File: config.mk
export PLATFORM = asap7
export DESIGN_NAME = adc_scan_scheduler
export DESIGN_NICKNAME = d
export VERILOG_FILES = /design/src/rtl/adc_scan_scheduler.sv
export SDC_FILE = /design/constraint.sdc
export NUM_CORES = 1
export LEC_CHECK = 0
export ABC_CLOCK_PERIOD_IN_PS = 730
export BUFFER_PORTS_ARGS = -buffer_cell BUFx2_ASAP7_75t_R
export CORE_ASPECT_RATIO = 0.5
export CORE_MARGIN = 1
export CORE_UTILIZATION = 50
export CORNER = WC
export DETAILED_ROUTE_END_ITERATION = 12
export PLACE_DENSITY = 0.84
export SLEW_MARGIN = 20
export SYNTH_ARGS = -nofsm -noshare
export SYNTH_HDL_FRONTEND = slang
export SYNTH_SLANG_ARGS = --single-unit
File: constraint.sdc
# times in ps, capacitances in fF
create_clock -name Clk -period 730 [get_ports Clk]
set_input_delay 146 -clock Clk [delete_from_list [all_inputs] [get_ports Clk]]
set_output_delay 146 -clock Clk [all_outputs]
set_load 2 [all_outputs]
File: src/rtl/adc_scan_scheduler.sv
// Round-robin scan scheduler for a 4-channel muxed parallel ADC (CONVST/BUSY/CS/RD).
// Optional BUSY watchdog enabled by defining ADC_TIMEOUT_EN.
module adc_scan_scheduler #(
  parameter int SETTLE_CYC  = 4,
  parameter int RD_CYC      = 3,
  parameter int TIMEOUT_CYC = 1023
) (
  input  logic       Clk,
  input  logic       Rst,
  input  logic [3:0] req,
  input  logic [2:0] pace,
  input  logic       BUSY,
  input  logic [7:0] D,
  output logic [1:0] chSel,
  output logic       CONVST,
  output logic       CS,
  output logic       RD,
  output logic [3:0] ack,
  output logic [7:0] dout,
  output logic [1:0] dch,
  output logic       dvalid,
  input  logic       dready,
  output logic       err
);

  typedef enum logic [2:0] {IDLE, SETUP, CONV, WAITB, READ, GAP} state_t;

  state_t      state, state_nxt;
  logic [10:0] cnt, cnt_nxt;
  logic [10:0] gap_ld;
  logic [1:0]  last, cand, gnt_idx;
  logic        gnt_any, grant, capture;
`ifdef ADC_TIMEOUT_EN
  logic        tmo;
`endif

  // GAP plus the IDLE grant cycle spans 16<<pace cycles; 16<<7 wraps to 0 in 11 bits,
  // so the subtraction still yields 2046 for the largest pace.
  assign gap_ld = (11'd16 << pace) - 11'd2;

  always_comb begin
    gnt_any = 1'b0;
    gnt_idx = last;
    cand    = last;
    for (int i = 1; i <= 4; i++) begin
      cand = last + 2'(i);
      if (!gnt_any && req[cand]) begin
        gnt_any = 1'b1;
        gnt_idx = cand;
      end
    end
  end

  always_comb begin
    state_nxt = state;
    cnt_nxt   = cnt;
    grant     = 1'b0;
    capture   = 1'b0;
`ifdef ADC_TIMEOUT_EN
    tmo       = 1'b0;
`endif
    case (state)
      IDLE: if (gnt_any && (!dvalid || dready)) begin
        grant     = 1'b1;
        state_nxt = SETUP;
        cnt_nxt   = 11'(SETTLE_CYC - 1);
      end
      SETUP: if (cnt == '0) begin
        state_nxt = CONV;
        cnt_nxt   = 11'd1;
      end else cnt_nxt = cnt - 11'd1;
      CONV: if (cnt == '0) begin
        state_nxt = WAITB;
        cnt_nxt   = '0;
      end else cnt_nxt = cnt - 11'd1;
      WAITB: begin
        if (cnt >= 11'd2 && !BUSY) begin
          state_nxt = READ;
          cnt_nxt   = 11'(RD_CYC - 1);
        end
`ifdef ADC_TIMEOUT_EN
        else if (cnt == 11'(TIMEOUT_CYC - 1)) begin
          tmo       = 1'b1;
          state_nxt = GAP;
          cnt_nxt   = gap_ld;
        end
`endif
        else if (cnt != 11'h7FF) cnt_nxt = cnt + 11'd1;
      end
      READ: if (cnt == '0) begin
        capture   = 1'b1;
        state_nxt = GAP;
        cnt_nxt   = gap_ld;
      end else cnt_nxt = cnt - 11'd1;
      GAP: if (cnt == '0) state_nxt = IDLE;
           else cnt_nxt = cnt - 11'd1;
      default: begin
        state_nxt = IDLE;
        cnt_nxt   = '0;
      end
    endcase
  end

  always_ff @(posedge Clk or negedge Rst) begin
    if (!Rst) begin
      state <= IDLE;
      cnt   <= '0;
    end else begin
      state <= state_nxt;
      cnt   <= cnt_nxt;
    end
  end

  // Strobes are decoded from the next state so they align exactly with the state they belong to.
  always_ff @(posedge Clk or negedge Rst) begin
    if (!Rst) begin
      last   <= 2'd3;
      ack    <= '0;
      chSel  <= '0;
      CONVST <= 1'b1;
      CS     <= 1'b1;
      RD     <= 1'b1;
      dout   <= '0;
      dch    <= '0;
      dvalid <= 1'b0;
    end else begin
      ack    <= grant ? (4'b0001 << gnt_idx) : 4'b0000;
      if (grant) begin
        chSel <= gnt_idx;
        last  <= gnt_idx;
      end
      CONVST <= (state_nxt != CONV);
      CS     <= (state_nxt != READ);
      RD     <= (state_nxt != READ);
      if (capture) begin
        dout   <= D;
        dch    <= chSel;
        dvalid <= 1'b1;
      end else if (dready) begin
        dvalid <= 1'b0;
      end
    end
  end

`ifdef ADC_TIMEOUT_EN
  always_ff @(posedge Clk or negedge Rst) begin
    if (!Rst) err <= 1'b0;
    else if (tmo) err <= 1'b1;
  end
`else
  assign err = 1'b0;
`endif

endmodule
==> results of run 1 <==
through the flow:
| stage | std cells | total power, mW | area, sq um | setup slack (ps) | utilization |
|---|---|---|---|---|---|
| 2_1_floorplan | 301 | 0.174 | 36.1 | 168 | - |
| 3_3_place_gp | 362 | 0.186 | 38.5 | 148 | 0.579 |
| 3_5_place_dp | 362 | 0.189 | 38.5 | 132 | 0.579 |
| 4_1_cts | 370 | 0.220 | 39.4 | 128 | 0.592 |
| 5_1_grt | 370 | 0.228 | 39.4 | 105 | 0.592 |
| 6_report | 370 | 0.220 | 39.4 | 126 | 0.592 |
layout make-up:
class	count	area, sq um	share of cell area
timing repair buffer	38	2.78	0.0707
multi-input combinational	171	17.9	0.454
clock inverter	2	0.175	0.00444
inverter	40	1.75	0.0444
clock buffer	6	0.714	0.0181
tap	42	1.22	0.0311
tie	36	1.57	0.0400
sequential	35	13.3	0.337
Yosys cell counts (7+ instances only):
master | n | share of area
AND2x2 | 14 | 0.035
AND3x1 | 16 | 0.040
AO21x1 | 26 | 0.066
BUFx2 | 15 | 0.032
DFFASRHQNx1 | 35 | 0.38
INVx1 | 40 | 0.051
NAND2x1 | 17 | 0.043
NOR2x1 | 8 | 0.020
OA21x2 | 17 | 0.050
OR2x2 | 7 | 0.018
OR3x1 | 8 | 0.020
registers in the layout, indices dropped and copies added (netlist names):
signal,count
cnt,11
dout,8
ack,4
state,3
chSel,2
dch,2
last,2
CONVST,1
RD,1
dvalid,1
worst max-delay path, stage by stage (launching register included):
cell,delay [ps]
DFFASRHQNx1,142
AND4x1,111
AND3x1,82
AND3x1,112
AO221x1,70
OA21x2,33
AO21x1,23
cell usage in the layout, fill, tap and decap left out, types with 3 or more instances in the layout:
master and count:
AO221x1 4, INVx1 40, BUFx2 37, AO32x1 5, OR4x1 4, AND2x2 14
DFFASRHQNx1 35, OAI21x1 5, BUFx4 5, AO22x1 3, XNOR2x2 5, AO21x1 26
TIEHIx1 35, OA211x2 5, AND3x1 16, NAND2x1 17, OR3x1 8, OA21x2 17
OR2x2 7, AND4x1 5, NOR2x1 8
routing by layer:
metal  part of all wire  global-route usage
M4                 0.12              0.0196
M6                    0                   0
M3                 0.49               0.158
M5                0.047              0.0302
M2                 0.34               0.170
M7                    0                   0
worst max-delay path by stage:
stage,slack [ps],depth (start not counted),endpoint
floorplan,168,7,cnt[3]
global placement,148,6,cnt[3]
detailed placement,132,6,cnt[5]
CTS,128,6,cnt[5]
global route,105,6,cnt[5]
finish,126,6,cnt[5]
power groups by stage:
stage	Sequential (mW)	Clock, mW	Combinational [mW]
2_1_floorplan	0.0671	0	0.107
3_3_place_gp	0.0780	0	0.108
3_5_place_dp	0.0786	0	0.110
4_1_cts	0.0776	0.0322	0.110
5_1_grt	0.0791	0.0334	0.116
6_report	0.0779	0.0317	0.111
cell families after synthesis:
family                 after synthesis  synth area share
flip-flops                          35             0.383
XOR/XNOR                             7            0.0324
AND/OR/NAND/NOR                     87             0.234
buffers and inverters               59            0.0973
AO/OA/AOI/OAI                       77             0.250
other                                2           0.00253
==> results.ini, run 1 <==
[timing]
rsz0062_at_grt = false
hold_ws_ps = 74.5
fin_skew_ps = 4.43
finalSetupTns_ps = 0
relSlewSlack = 0.421
setup_viol = 0
hold_violations = 0
fmax_ghz = 1.66
period_share = 0.827
tightest_slew_ps = 185
fin_crit_ps = 604
slew_violations = 0

[critical_path]
r2r_setup_slack_ps = 126
r2r-end = cnt[5]
crit_path_end_kind = flop
start_kind = flop
worstReg2RegStart = cnt[1]
worstPathRequired_ps = 784
startpoint = cnt[1]
crit_type = reg2reg
cp.arrival_ps = 658
crit_fanout = 15
reg2reg_depth = 6

[pwr]
ir_drop_mv = 1.68
p_per_area_mw_per_mm2 = 5600
p_comb_frac = 0.502
seq_power_share = 0.354
leakagePower_nw = 428
switchingPower_uw = 92.0
power_frac_clock = 0.144
intPower_uw = 128
p_sw_frac = 0.417

[hold_path]
min_path_cells = 2
min_from = dready
min_to = dvalid
hold_path.class = in2reg

[drt]
wl_m3_um = 324
first_iter_violations = 71
vias = 2606
drt-m2-wl_um = 225
wl_per_cell_um = 1.79
m4_length_um = 79
ant_nets = 0
firstDrtPassIters = 3
drc = 0
wl_um = 661
viasPerCell = 7.04

[floorplanning]
placementRows = 21
die_w_um = 13.8
core_sq_um = 66.4
start_util = 0.521
die_h_um = 7.88
design.portCount = 40
die_area_sq_um = 108

[clocking]
cts.repair.resized = 0
cts_buffer_depth = 2
htree_levels = 2
path_clk_slew_ps = 35
cts_tree = done
ctsHoldBuffers = 0
cts_made_buffers = 5
postCtsSetupBuffers = 0
cts_sinks = 35
clk-insertion-delay-late_ps = 81
cts_root_buf = BUFx4

[logic_synthesis]
syn-mean-instance-area_sq_um = 0.130
dominantRegCellSynth = DFFASRHQNx1
syn_area_sq_um = 34.6
synthDistinctLibCells = 39
yosysWarnings = 1
syn_inst = 267
ys_seq_area_frac = 0.383
yosys_register_bits = 35
async_flop_share = 1.00

[final_layout]
num_antenna_cells = 0
syn2layout_area_growth_pct = 13.8
fin_nets = 346
fillers = 329
layout-drive-gt1-share = 0.317

[global_route]
grt_start_max_net_pins = 36
globalRoute.totalOverflow = 0
grt_pass1_wl_um = 1080
grt_pass1_vias = 2406
grt_usage = 0.0769

[place]
place_congestion = 0.556
io_buffer_count = 38
hpwl_um = 499

[status]
outcome = complete, no violations

[job]
cap_viol_max_count = 0

Note: power is estimated with default switching activity, not from simulation.
==> inputs of run 2 (changes only) <==
--- a/config.mk
+++ b/config.mk
@@ -5,7 +5,7 @@
 export SDC_FILE = /design/constraint.sdc
 export NUM_CORES = 1
 export LEC_CHECK = 0
-export ABC_CLOCK_PERIOD_IN_PS = 730
+export ABC_CLOCK_PERIOD_IN_PS = 556
 export BUFFER_PORTS_ARGS = -buffer_cell BUFx2_ASAP7_75t_R
 export CORE_ASPECT_RATIO = 0.5
 export CORE_MARGIN = 1
==> constraint.sdc (replaced) <==
# times in ps, capacitances in fF
create_clock -name Clk -period 556 [get_ports Clk]
set_input_delay 111.2 -clock Clk [delete_from_list [all_inputs] [get_ports Clk]]
set_output_delay 111.2 -clock Clk [all_outputs]
set_load 2 [all_outputs]
==> results.ini, run 2 (synthesis results as in run 1) <==
[final_layout]
reg_top3 = cnt x11, dout x8, ack x4
postLayoutCellArea_sq_um = 41.0  ; +4.1%
largest_reg_flops = 11  ; unchanged
regArea_sq_um = 13.3  ; unchanged
num_antenna_cells = 0  ; unchanged
top_register = cnt
mostFrequentLayoutCell = BUFx2
final_cell_mix = 55 x BUFx2, 40 x INVx1, 35 x DFFASRHQNx1, 35 x TIEHIx1, 26 x AO21x1
fillers = 346  ; +5.2%
layout-drive-gt1-share = 0.354  ; +0.0374
syn2layout_area_growth_pct = 18.5
multi_input_area_sq_um = 17.9  ; unchanged
fin_nets = 365  ; +5.5%

[timing]
relSlewSlack = 0.625  ; +0.204
finalSetupTns_ps = 0  ; unchanged
fin_crit_ps = 531  ; -73.2 ps
tightest_slew_ps = 120  ; -65.3 ps
hold_ws_ps = 22.5  ; -52.0 ps
fin_skew_ps = 5.46  ; +1.03 ps
hold_violations = 0  ; unchanged
fmax_ghz = 1.88  ; +14%
period_share = 0.954  ; +0.127
setup_viol = 0  ; unchanged
slew_violations = 0  ; unchanged
rsz0062_at_grt = false

[status]
outcome = complete, no violations

[clocking]
ctsHoldBuffers = 0  ; unchanged
cts_buffer_depth = 2  ; unchanged
postCtsSetupBuffers = 0  ; unchanged
cts_made_buffers = 5  ; unchanged
cts_sinks = 35  ; unchanged
htree_levels = 2  ; unchanged
cts.repair.resized = 0  ; unchanged
cts_tree = done
path_clk_slew_ps = 37  ; +2 ps
cts_root_buf = BUFx4
clk-insertion-delay-late_ps = 80  ; about the same

[critical_path]
reg2reg_depth = 6  ; unchanged
start_kind = flop
r2r_setup_slack_ps = 25  ; -101 ps
crit_type = reg2reg
crit_path_end_kind = flop
crit_chain = OR5x2 > OR5x1 > OR3x1 > OAI21x1 > AO221x1 > AO32x1
max_stage_delay_ps = 110  ; -32 ps
crit_cells = 6  ; unchanged
crit_slowest_cell = DFFASRHQNx1
r2r-end = cnt[3]
worstReg2RegStart = cnt[0]
worstPathRequired_ps = 611  ; -173 ps
cp.arrival_ps = 585  ; -72 ps
crit_buf_inv = 0  ; unchanged
crit_fanout = 10  ; -5
cp_top_family = simple AND/OR/NAND/NOR gates

[floorplanning]
die_w_um = 13.8  ; unchanged
die_area_sq_um = 108  ; unchanged
core_sq_um = 66.4  ; unchanged
design.portCount = 40  ; unchanged
start_util = 0.521  ; unchanged
die_h_um = 7.88  ; unchanged
placementRows = 21  ; unchanged

[place]
hpwl_um = 530  ; +6.3%
io_buffer_count = 38  ; unchanged
placed_area_sq_um = 39.7  ; +3.2%
place_congestion = 0.559  ; +0.38%

[hold_path]
hold_path.class = in2async

[drt]
firstDrtPassIters = 4  ; +1
ant_nets = 0  ; unchanged
drc = 0  ; unchanged
vias = 2668  ; +2.4%
wl_um = 673  ; +1.8%
first_iter_violations = 81  ; +14%
wl_per_cell_um = 1.73  ; -3.2%
viasPerCell = 6.86  ; -2.6%

[pwr]
p_per_area_mw_per_mm2 = 7300  ; +30%
total_power_uw = 299  ; +36%
ir_drop_mv = 2.85  ; +69%
leakagePower_nw = 458  ; +7.1%

[global_route]
grt_pass1_vias = 2470  ; +2.7%
grt_start_max_net_pins = 36  ; unchanged
grt_usage = 0.0784  ; +0.00149
grt_pass1_wl_um = 1120  ; +3.8%
globalRoute.totalOverflow = 0  ; unchanged

[job]
cap_viol_max_count = 0  ; unchanged

-- run 2: cell count changes in the layout (fill, tap and decap cells not counted) --
| cell | before | now |
|---|---|---|
| BUFx10 | 1 | 3 |
| BUFx2 | 37 | 55 |
| BUFx3 | 1 | 0 |
-- run 2: routing by layer --
metal | vias to the layer above | share of wire | track usage | wire, um
M7 | - | 0 | 0 | 0
M4 | 36 | 0.10 | 0.0167 | 70
M3 | 197 | 0.50 | 0.168 | 335
M2 | 1405 | 0.35 | 0.175 | 237
M6 | 0 | 0 | 0 | 0
M5 | 0 | 0.042 | 0.0215 | 28
M1 | 1030 | - | - | -
-- run 2: cell type report --
class                      instances  area share
clock buffer                       6      0.0174
clock inverter                     2     0.00427
inverter                          40      0.0427
multi-input combinational        171       0.436
sequential                        35       0.324
tap                               42      0.0299
tie                               36      0.0384
timing repair buffer              57       0.108
-- run 2: worst max-delay path by stage --
stage | end | slack, ps | startpoint
final | cnt[3] | 25 | cnt[0]
after global routing | cnt[2] | 15 | cnt[3]
after CTS | cnt[3] | 29 | cnt[0]
after detailed placement | cnt[3] | 30 | cnt[0]
after global placement | cnt[3] | 43 | cnt[0]
after floorplan | cnt[3] | 1 | cnt[1]
-- run 2: through the flow --
step / std cells / setup WS, ps / utilization
2_1_floorplan: 301 / 1.16 / -
3_3_place_gp: 379 / 42.7 / 0.598
3_5_place_dp: 379 / 30.1 / 0.598
4_1_cts: 387 / 28.8 / 0.611
5_1_grt: 389 / 14.8 / 0.617
6_report: 389 / 25.4 / 0.617
-- run 2: power by group --
group / switching [mW] / leakage [nW] / internal, mW / total [mW]
sequential: 0.0164 / 74.0 / 0.0741 / 0.0906
clock: 0.0206 / 15.3 / 0.0201 / 0.0407
combinational: 0.0864 / 369 / 0.0813 / 0.168
==> inputs of run 3 (changes only) <==
--- a/config.mk
+++ b/config.mk
@@ -5,14 +5,15 @@
 export SDC_FILE = /design/constraint.sdc
 export NUM_CORES = 1
 export LEC_CHECK = 0
-export ABC_CLOCK_PERIOD_IN_PS = 556
+export ABC_AREA = 1
+export ABC_CLOCK_PERIOD_IN_PS = 447
 export BUFFER_PORTS_ARGS = -buffer_cell BUFx2_ASAP7_75t_R
 export CORE_ASPECT_RATIO = 0.5
 export CORE_MARGIN = 1
 export CORE_UTILIZATION = 50
 export CORNER = WC
 export DETAILED_ROUTE_END_ITERATION = 12
-export PLACE_DENSITY = 0.84
+export PLACE_DENSITY = 0.86
 export SLEW_MARGIN = 20
 export SYNTH_ARGS = -nofsm -noshare
 export SYNTH_HDL_FRONTEND = slang
==> constraint.sdc (replaced) <==
# times in ps, capacitances in fF
create_clock -name Clk -period 447 [get_ports Clk]
set_input_delay 89.4 -clock Clk [delete_from_list [all_inputs] [get_ports Clk]]
set_output_delay 89.4 -clock Clk [all_outputs]
set_load 2 [all_outputs]
==> results.ini, run 3 <==
[logic_synthesis]
synth.top_cells.by_area = DFFASRHQNx1 32%, NOR2x1 12%, OAI21x1 8.3%, AOI21x1 7.2%, INVx1 6.2%
dominantRegCellSynth = DFFASRHQNx1
yosys_register_bits = 35  ; unchanged
synthDistinctLibCells = 26  ; -33%
async_flop_share = 1.00  ; unchanged
yosysMostFrequentCell = INVx1
synth_top_area_share = 0.316  ; -0.0678
syn-mean-instance-area_sq_um = 0.125  ; -3.7%
yosys-top-cells-count = 60 x INVx1, 56 x NOR2x1, 35 x DFFASRHQNx1, 30 x NAND2x1, 30 x OAI21x1
ys_seq_area_frac = 0.316  ; -0.0678
yosys.area.top_type = DFFASRHQNx1
syn_area_sq_um = 42.0  ; +21%
yosysWarnings = 1  ; unchanged
syn_inst = 337  ; +26%

[timing]
tightest_slew_ps = 208  ; +88.1 ps
relSlewSlack = 0.350  ; -0.275
fmax_ghz = 2.26  ; +20%
fin_skew_ps = 4.97  ; -0.491 ps
fin_crit_ps = 442  ; -88.2 ps
period_share = 0.990  ; +0.0354
hold_violations = 0  ; unchanged
setup_viol = 0  ; unchanged
slew_violations = 0  ; unchanged
rsz0062_at_grt = true

[clocking]
htree_levels = 2  ; unchanged
clk-insertion-delay-late_ps = 82  ; +2 ps
cts_tree = done
cts_sinks = 35  ; unchanged
cts_buffer_depth = 2  ; unchanged
cts_root_buf = BUFx4
cts_made_buffers = 5  ; unchanged
path_clk_slew_ps = 36  ; about the same

[drt]
drc = 0  ; unchanged
firstDrtPassIters = 2  ; -2
drt-m2-wl_um = 277  ; +17%
wl_m3_um = 389  ; +16%
wl_per_cell_um = 1.50  ; -14%
wl_um = 772  ; +15%
vias = 3115  ; +17%
first_iter_violations = 71  ; -12%
m4_length_um = 69  ; -1.4%
ant_nets = 0  ; unchanged
viasPerCell = 6.04  ; -12%

[final_layout]
final_cell_mix = 84 x BUFx2, 60 x INVx1, 55 x NOR2x1, 35 x DFFASRHQNx1, 35 x TIEHIx1
layout-drive-gt1-share = 0.345  ; -0.00979
reg_top3 = cnt x11, dout x8, ack x4
regArea_sq_um = 13.3  ; unchanged
top_register = cnt
final_cells = 516  ; +33%
mostFrequentLayoutCell = BUFx2
num_antenna_cells = 0  ; unchanged
fin_nets = 488  ; +34%
fillers = 370  ; +6.9%
syn2layout_area_growth_pct = 26.5
largest_reg_flops = 11  ; unchanged
multi_input_area_sq_um = 25.4  ; +42%

[floorplanning]
placementRows = 23  ; +9.5%
die_w_um = 15.0  ; +8.7%
die_h_um = 8.48  ; +7.6%
die_area_sq_um = 127  ; +17%
core_sq_um = 80.1  ; +21%
design.portCount = 40  ; unchanged
start_util = 0.524  ; +0.00374

[critical_path]
crit_type = reg2reg
start_kind = flop
crit_fanout = 5  ; -5
cp.arrival_ps = 497  ; -88 ps
crit_path_end_kind = flop
worstPathRequired_ps = 502  ; -109 ps

[global_route]
grt_pass1_wl_um = 1310  ; +17%
grt_pass1_vias = 2977  ; +21%
grt_usage = 0.0807  ; +0.00238
grt_start_max_net_pins = 29  ; -19%
globalRoute.totalOverflow = 0  ; unchanged

[place]
place_congestion = 0.556  ; -0.48%
hpwl_um = 634  ; +20%
placed_cells = 499  ; +32%
io_buffer_count = 38  ; unchanged

[pwr]
total_power_uw = 599  ; +100%
leakagePower_nw = 594  ; +30%
p_per_area_mw_per_mm2 = 11300  ; +54%
ir_drop_mv = 4.74  ; +66%

[hold_path]
hold_path.class = in2reg

[status]
outcome = complete, no violations

[job]
cap_viol_max_count = 0  ; unchanged

## run 3: cell types whose count changed after synthesis, moves of 10 or more
| cell | previous run | this run |
|---|---|---|
| NOR2x1 | 8 | 56 |
| NAND2x1 | 17 | 30 |
| AND3x1 | 16 | 1 |
| OAI21x1 | 5 | 30 |
| OA21x2 | 17 | 4 |
| AOI21x1 | 2 | 26 |
| INVx1 | 40 | 60 |
| NAND3x1 | 1 | 11 |
| NAND2x2 | 1 | 14 |
| BUFx2 | 15 | 3 |
## run 3: worst paths after layout
path                            slack, ps  startpoint        to  cells after the start
min in group asynchronous              36         Rst    cnt[2]                      1
worst min-delay path                   34        D[0]   dout[0]                      2
worst max register to register          5     last[0]    cnt[4]                      9
worst min register to register        104    chSel[0]  chSel[0]                      2
max in group asynchronous             273         Rst    dch[1]                      2
worst max-delay path                    5     last[0]    cnt[4]                      9
## run 3: cells by family (layout without fill, tap and decap cells)
kind of cell	count (synthesis)	after routing	share of synthesized area
flops	35	35	0.316
compound gates	80	80	0.210
buf+inv	74	173	0.0905
xor+xnor	10	10	0.0382
other cells	2	36	0.00208
simple gates	136	136	0.343
## run 3: worst max-delay path, cell delays in order, from the launching register on
cell and delay [ps]:
DFFASRHQNx1 108, BUFx6f 46, NAND2x2 19, OAI21x1 25
NOR2x2 26, AOI21x1 27, OAI21x1 54, NOR2x2 47
BUFx6f 40, AOI21x1 18
## run 3: routing by layer
metal	share of wire	global-route usage	vias up
M1	-	-	1265
M2	0.36	0.175	1650
M3	0.50	0.170	171
M4	0.089	0.0179	29
M5	0.047	0.0286	0
M6	0	0	0
M7	0	0	-
## run 3: metrics by stage
stage / setup slack, ps / hold WS [ps] / area [sq um] / utilization / setup TNS, ps
after floorplan: -30.9 / 46.6 / 43.7 / - / -257
after global placement: 6.11 / 105 / 51.1 / 0.637 / 0
after detailed placement: 2.39 / 105 / 51.1 / 0.637 / 0
after CTS: 0.409 / 31.9 / 52.0 / 0.649 / 0
after global routing: -10.2 / 29.3 / 53.2 / 0.663 / -55.1
final: 4.55 / 33.5 / 53.2 / 0.663 / 0
## run 3: layout make-up
cell class              instances  share of cell area
multi-input cells             226               0.477
clock inverters                 2             0.00329
repair buffers                 97               0.142
well taps                      46              0.0252
clock buffers                   6              0.0134
tie cells                      36              0.0296
inverters                      68              0.0600
flip-flops and latches         35               0.250
## run 3: power breakdown
| group | leakage [nW] | total, mW | internal (mW) | switching [mW] |
|---|---|---|---|---|
| logic | 505 | 0.422 | 0.177 | 0.244 |
| registers | 73.8 | 0.124 | 0.103 | 0.0203 |
| clock network | 15.3 | 0.0529 | 0.0250 | 0.0279 |
## run 3: repair_timing
item | CTS | global route
hold buffers | 0 | 0
setup endpoints to repair | 3 | 19
resized for setup | 1 | 13
endpoints found under the hold margin | 0 | 0
cloned | 0 | 1
setup buffers | 0 | 8
pin swaps | 0 | 12
